$ cat config.mk
export PLATFORM = asap7
export DESIGN_NAME = prime_sweep_ctrl
export DESIGN_NICKNAME = d
export VERILOG_FILES = /design/src/rtl/prime_sweep_ctrl.sv
export SDC_FILE = /design/constraint.sdc
export NUM_CORES = 1
export LEC_CHECK = 0
export BUFFER_PORTS_ARGS = -buffer_cell BUFx4_ASAP7_75t_R
export CORE_AREA = 1.2 1.2 9.7 9.9
export CORNER = TC
export DETAILED_ROUTE_END_ITERATION = 7
export DIE_AREA = 0 0 10.9 11.1
export SYNTH_ARGS = -nofsm -noshare
export SYNTH_HDL_FRONTEND = slang
export SYNTH_SLANG_ARGS = --single-unit
$ cat constraint.sdc
# times in ps, capacitances in fF
create_clock -name clk -period 420 [get_ports clk]
set_clock_uncertainty 15 [all_clocks]
set_input_delay 126 -clock clk [delete_from_list [all_inputs] [get_ports clk]]
set_output_delay 126 -clock clk [all_outputs]
set_load 2 [all_outputs]
$ cat src/rtl/prime_sweep_ctrl.sv
// prime_sweep_ctrl: sweeps a code range [lo, hi] through the 4-to-16 decoder /
// prime-flag stage. Each code is held for DWELL cycles. The prime flag is then
// sampled, and a per-code prime bitmap and a prime count are accumulated.
//
// Ports:
//   clk, rst            clock; synchronous active-high reset
//   start, lo, hi       sweep request and range (sampled in IDLE only)
//   code_out, en_out    decoder select code and enable
//   prime_in            decoder prime flag (combinational from code_out/en_out)
//   busy, done, err     handshake: sweep in progress, end pulse, rejected range
//   prime_count         number of sampled codes flagged prime
//   prime_mask          bit k set when code k was sampled as prime
module prime_sweep_ctrl #(
    parameter int unsigned DWELL = 1
) (
    input  logic        clk,
    input  logic        rst,
    input  logic        start,
    input  logic [3:0]  lo,
    input  logic [3:0]  hi,
    output logic [3:0]  code_out,
    output logic        en_out,
    input  logic        prime_in,
    output logic        busy,
    output logic        done,
    output logic        err,
    output logic [4:0]  prime_count,
    output logic [15:0] prime_mask
);

    localparam int unsigned CODE_W = 4;
    localparam int unsigned CNT_W  = 5;
    localparam int unsigned MASK_W = 16;
    localparam int unsigned DW_W   = 4;
    localparam logic [DW_W-1:0] DWELL_LAST = DW_W'(DWELL - 1);

    typedef enum logic [1:0] {
        S_IDLE   = 2'd0,
        S_SWEEP  = 2'd1,
        S_FINISH = 2'd2
    } state_t;

    state_t              r_state, w_state_nxt;
    logic [CODE_W-1:0]   r_code,  w_code_nxt;
    logic [CODE_W-1:0]   r_hi,    w_hi_nxt;
    logic [DW_W-1:0]     r_dwell, w_dwell_nxt;
    logic [CNT_W-1:0]    r_cnt,   w_cnt_nxt;
    logic [MASK_W-1:0]   r_mask,  w_mask_nxt;
    logic                r_en,    w_en_nxt;
    logic                r_busy,  w_busy_nxt;
    logic                r_done,  w_done_nxt;
    logic                r_err,   w_err_nxt;

    // State and output registers
    always_ff @(posedge clk) begin
        if (rst) begin
            r_state <= S_IDLE;
            r_code  <= '0;
            r_hi    <= '0;
            r_dwell <= '0;
            r_cnt   <= '0;
            r_mask  <= '0;
            r_en    <= 1'b0;
            r_busy  <= 1'b0;
            r_done  <= 1'b0;
            r_err   <= 1'b0;
        end else begin
            r_state <= w_state_nxt;
            r_code  <= w_code_nxt;
            r_hi    <= w_hi_nxt;
            r_dwell <= w_dwell_nxt;
            r_cnt   <= w_cnt_nxt;
            r_mask  <= w_mask_nxt;
            r_en    <= w_en_nxt;
            r_busy  <= w_busy_nxt;
            r_done  <= w_done_nxt;
            r_err   <= w_err_nxt;
        end
    end

    // Next-state and next-output logic
    always_comb begin
        w_state_nxt = r_state;
        w_code_nxt  = r_code;
        w_hi_nxt    = r_hi;
        w_dwell_nxt = r_dwell;
        w_cnt_nxt   = r_cnt;
        w_mask_nxt  = r_mask;
        w_en_nxt    = r_en;
        w_busy_nxt  = r_busy;
        w_done_nxt  = 1'b0;
        w_err_nxt   = r_err;

        case (r_state)
            S_IDLE: begin
                if (start) begin
                    w_mask_nxt = '0;
                    w_cnt_nxt  = '0;
                    if (lo <= hi) begin
                        w_hi_nxt    = hi;
                        w_err_nxt   = 1'b0;
                        w_code_nxt  = lo;
                        w_en_nxt    = 1'b1;
                        w_busy_nxt  = 1'b1;
                        w_dwell_nxt = '0;
                        w_state_nxt = S_SWEEP;
                    end else begin
                        // Rejected range: no code is driven, just the done pulse
                        w_err_nxt   = 1'b1;
                        w_state_nxt = S_FINISH;
                    end
                end
            end

            S_SWEEP: begin
                if (r_dwell != DWELL_LAST) begin
                    w_dwell_nxt = r_dwell + DW_W'(1);
                end else begin
                    if (prime_in) begin
                        w_mask_nxt = r_mask | (MASK_W'(1) << r_code);
                        w_cnt_nxt  = r_cnt + CNT_W'(1);
                    end
                    // Stop on hi rather than wrapping, so code 15 is the last code
                    if (r_code != r_hi) begin
                        w_code_nxt  = r_code + CODE_W'(1);
                        w_dwell_nxt = '0;
                    end else begin
                        w_en_nxt    = 1'b0;
                        w_busy_nxt  = 1'b0;
                        w_state_nxt = S_FINISH;
                    end
                end
            end

            S_FINISH: begin
                w_done_nxt  = 1'b1;
                w_state_nxt = S_IDLE;
            end

            default: begin
                w_state_nxt = S_IDLE;
            end
        endcase
    end

    assign code_out    = r_code;
    assign en_out      = r_en;
    assign busy        = r_busy;
    assign done        = r_done;
    assign err         = r_err;
    assign prime_count = r_cnt;
    assign prime_mask  = r_mask;

endmodule

==> Word-level counts from Yosys, hierarchy flattened <==
Index checks and enable logic that the tools add are counted.
Widths: inputs -> output; s select.
{ "totals": {"regBits": 38} }
{ "op_classes": {"addsub": 3, "n_reduce_logical": 10, "n_shift": 1, "eq_ne": 10, "n_bitwise": 1, "n_mux": 30, "order_cmp": 1} }
{ "ops": {"columns": ["cell", "count"], "rows": [
  ["$mux 16", 3],
  ["$mux 4", 8],
  ["$pmux 16 s2", 1],
  ["$or 16x16->16", 1],
  ["$pmux 4 s2", 2],
  ["$shl 1x4->16 const A", 1],
  ["$mux 5", 3],
  ["$ne 2x2->1 const B", 6],
  ["$pmux 5 s2", 1],
  ["$reduce_and 5->1", 2],
  ["$add 4x1->4 const B", 2],
  ["$mux 2", 4],
  ["$reduce_and 4->1", 2],
  ["$mux 1", 6],
  ["$reduce_and 3->1", 2],
  ["$add 5x1->5 const B", 1],
  ["$le 4x4->1", 1],
  ["$ne 4x4->1", 1],
  ["$pmux 2 s2", 1],
  ["$reduce_bool 4->1", 1],
  ["$ne 3x3->1 const B", 1],
  ["$eq 2x1->1 const B", 1],
  ["$eq 2x2->1 const B", 1],
  ["$logic_not 2->1", 1],
  ["3 further kinds", 3]
]} }

==> Depth between registers and ports, before layout <==
{ "depth": {"ltp_word": 5, "mapped_depth": 8, "ltp_nobuf": 6} }

==> Worst setup path before layout <==
OpenSTA, ideal clock, no wires.
{ "synth_timing": {"path_type": "in2reg", "start": "in start", "end": "reg r_cnt[4] (netlist: prime_count[4])", "path_buffers": 0, "path_slack_ps": 94.8, "setup_ps": 14.9, "stages": 6, "arrival_time_ps": 295.3, "path_cell_list": "AND2x2 > AOI21x1 > OR3x2 > OR5x1 > XNOR2x1 > AND2x4"} }
{ "synth_between": {"elab_chain_cells": 2} }
{ "synth_lines": {"columns": ["item", "line", "text"], "rows": [
  ["from (decl)", "18", "input logic start,"],
  ["$ne 2x2->1 (no source line)", null, null],
  ["$reduce_and 4->1 (no source line)", null, null],
  ["to (signal assigned)", "72", "r_cnt <= w_cnt_nxt;"],
  ["to (decl)", "47", "logic [CNT_W-1:0] r_cnt, w_cnt_nxt;"]
]} }
Every way passes these cells.
A chain may end at the register's enable or synchronous reset.

==> Worst setup path in the final report <==
{ "layout_timing": {"start": "reg r_code[1] (netlist: code_out[1])", "end": "out code_out[1]"} }
{ "layout_rtl": {"columns": ["item", "line", "text"], "rows": [
  ["from (decl)", "44", "logic [CODE_W-1:0] r_code, w_code_nxt;"],
  ["from (signal assigned)", "69", "r_code <= w_code_nxt;"],
  ["to (decl)", "21", "output logic [3:0] code_out,"]
]} }
No word-level cell between the ends.

==> impl_metrics.ini <==
[status]
outcome = finished, final reports clean

[sta]
fmax_mhz = 2680
tightest_slew_ps = 84.3
hold_viol_final = 0
fin_setup_tns_ps = 0
min_period_ps = 373
fin_ws_ps = 47.2
rsz0062_at_grt = false
relSlewSlack = 0.737
slew_violations = 0
min_period_over_period = 0.888
setup_viol = 0

[critical_path]
worstSetupPathType = register to primary output
startpoint_type = register
crit_buf_inv = 2
critPathMaxFanout = 10
cp-startpoint = code_out[1]
reg2reg_slack_ps = 73
r2r_cells = 5
path_depth = 2
cpPeakStageDelay_ps = 91
critPathCapture = code_out[1]
worstPathRequired_ps = 279
cp_cell_sequence = INVx1, BUFx4
cp.arrival_ps = 232
worstReg2RegStart = r_state[0]
rr_endpoint = code_out[0]
slowest_stage = DFFHQNx1
crit_family = flip-flops
cp-end-kind = primary output

[detailed_routing]
first_iter_violations = 38
routed-wl-m4_um = 36
top_layer_used = M5
totalWireLength_um = 556
ant_nets = 0
vias = 2017
drtPass1Iterations = 3
wl_m3_um = 252
drc = 0
drt-m2-wl_um = 253
drt-vias-per-instance = 6.23
wl_per_cell_um = 1.72

[floorplanning]
die_area_um2 = 121
die_h_um = 11.1
die_x_um = 10.9
core.rowCount = 31
coreArea_um2 = 70.5
initial_utilization = 0.399
num_io_pins = 41

[yosys]
synthesis.nets = 236
yosys_most_used_dff = DFFHQNx1
ys_seq_area_frac = 0.394
synth.largest_area_cell = DFFHQNx1
syn_inst = 224
ys_async_sr_fraction = 0
synth.distinct_cells = 35
synth.area.top_cells = DFFHQNx1 (39%), INVx1 (6.7%), AO21x1 (5.6%)
yosys.area.top_type_share = 0.394
ys_warn_count = 1
synth_area_per_cell_um2 = 0.125
ys_ff_latch = 38
syn_area_um2 = 28.1

[hold_path]
min_path_type = register to register
holdPathStages = 1

[clock_tree]
cts_tree = built
clkTransAtPathRegs_ps = 35
cts_sinks = 38
cts_resized = 0
postCtsSetupRepairBufs = 0
cts_max_path_buffers = 2
ctsHoldBuffers = 0
root_buffer = BUFx2
cts_inserted_buffers = 5
htreeDepth = 2
clk_latency_ps = 52

[placement]
placed_area_um2 = 33.3
port_buffers = 40
dp_slack_ps = 60.0
gp_congestion = 0.514
dp_hpwl_um = 440

[job]
drv_cap = 0

[pwr]
p_per_area_mw_per_mm2 = 7870
vdd_drop_max_v = 0.00198
p_leak_uw = 0.0320

[layout]
insertedDiodeCount = 0
num-nets-final = 274
n_fill_cell = 402
syn_to_final_growth_pct = 21.2
fin_area_um2 = 34.1
final_layout_size_suffix_gt1_frac = 0.347
postLayoutCoreUtil = 0.483

[grt]
first_global_vias = 1950
grt_overflow_total = 0
track_usage = 0.0579
grt_start_max_net_pins = 14
grt_pass1_wl_um = 915
[worst register-to-register path: stages (launching register included)]
cell	delay, ps
DFFHQNx1	87
INVx1	46
AND2x2	51
AOI221x1	55
OA211x2	64
AOI211x1	15
[routing by layer]
layer,vias to the layer above,GRT usage
M2,1084,0.137
M1,839,-
M6,0,0
M7,-,0
M3,78,0.109
M5,0,0.0165
M4,16,0.0183
[cell type report]
class                   instances  area, um2  area share
clock buffers                   7      0.773      0.0227
inverters                      44       1.94      0.0569
multi-input cells             131       14.2       0.417
flip-flops and latches         38       11.1       0.325
well taps                      62       1.81      0.0531
repair buffers                 42       4.26       0.125
[logic make-up (layout without fill, tap and decap cells)]
family	after synthesis	count (layout)	share of synthesized area
and+or+nand+nor	62	62	0.212
AOI/OAI and AO/OA	63	63	0.258
xor gates and xnor gates	6	6	0.0353
buffers and inverters	55	93	0.101
DFF	38	38	0.394
[placed cells by master (no fill, tap or decap), drive strengths merged, types with 4 or more instances in the layout]
cell,instances
AND2,12
AND3,12
AND4,8
AO21,18
AO221,4
AO32,9
AOI21,7
BUF,49
DFFHQN,38
INV,44
NAND2,8
NOR2,5
OA21,8
OA211,8
OR3,12
XNOR2,6
[report_power, final]
| group | switching [uW] | internal [uW] |
|---|---|---|
| registers | 8.88 | 117 |
| logic | 38.9 | 37.0 |
| clock network | 34.3 | 32.1 |
[stage by stage]
stage / total power [uW] / hold WS (ps) / cells
after global routing: 277 / 38.9 / 324
after detailed placement: 207 / 38.7 / 317
after global placement: 207 / 39.7 / 317
final: 268 / 36.9 / 324
after CTS: 269 / 37.5 / 324
after floorplan: 191 / 36.6 / 224
[synthesized netlist by cell type, types with 2 or more instances]
| library cell | number |
|---|---|
| AND4x1 | 7 |
| AO21x1 | 18 |
| OA21x2 | 8 |
| AO22x1 | 2 |
| AO32x1 | 9 |
| AOI21x1 | 7 |
| AO221x1 | 4 |
| OA211x2 | 8 |
| XNOR2x2 | 4 |
| BUFx2 | 7 |
| BUFx3 | 3 |
| INVx1 | 43 |
| XNOR2x1 | 2 |
| DFFHQNx1 | 38 |
| NOR2x1 | 5 |
| AND3x1 | 11 |
| OAI21x1 | 2 |
| NAND2x1 | 8 |
| OR2x2 | 2 |
| OR3x1 | 11 |
| AND2x2 | 11 |
[worst min path at each step]
stage                               from              to  slack (ps)
final                      prime_mask[4]   prime_mask[4]          37
after floorplan           prime_mask[15]  prime_mask[15]          37
after detailed placement   prime_mask[4]   prime_mask[4]          39
after global routing       prime_mask[4]   prime_mask[4]          39
after CTS                  prime_mask[4]   prime_mask[4]          37
after global placement     prime_mask[4]   prime_mask[4]          40
[sequential cells by signal, summed over array words and instances (netlist names)]
name	count
prime_mask	16
prime_count	5
code_out	4
r_dwell	4
r_hi	4
r_state	2
busy	1
done	1
err	1
No activity file was read; power rests on OpenSTA's default activity.
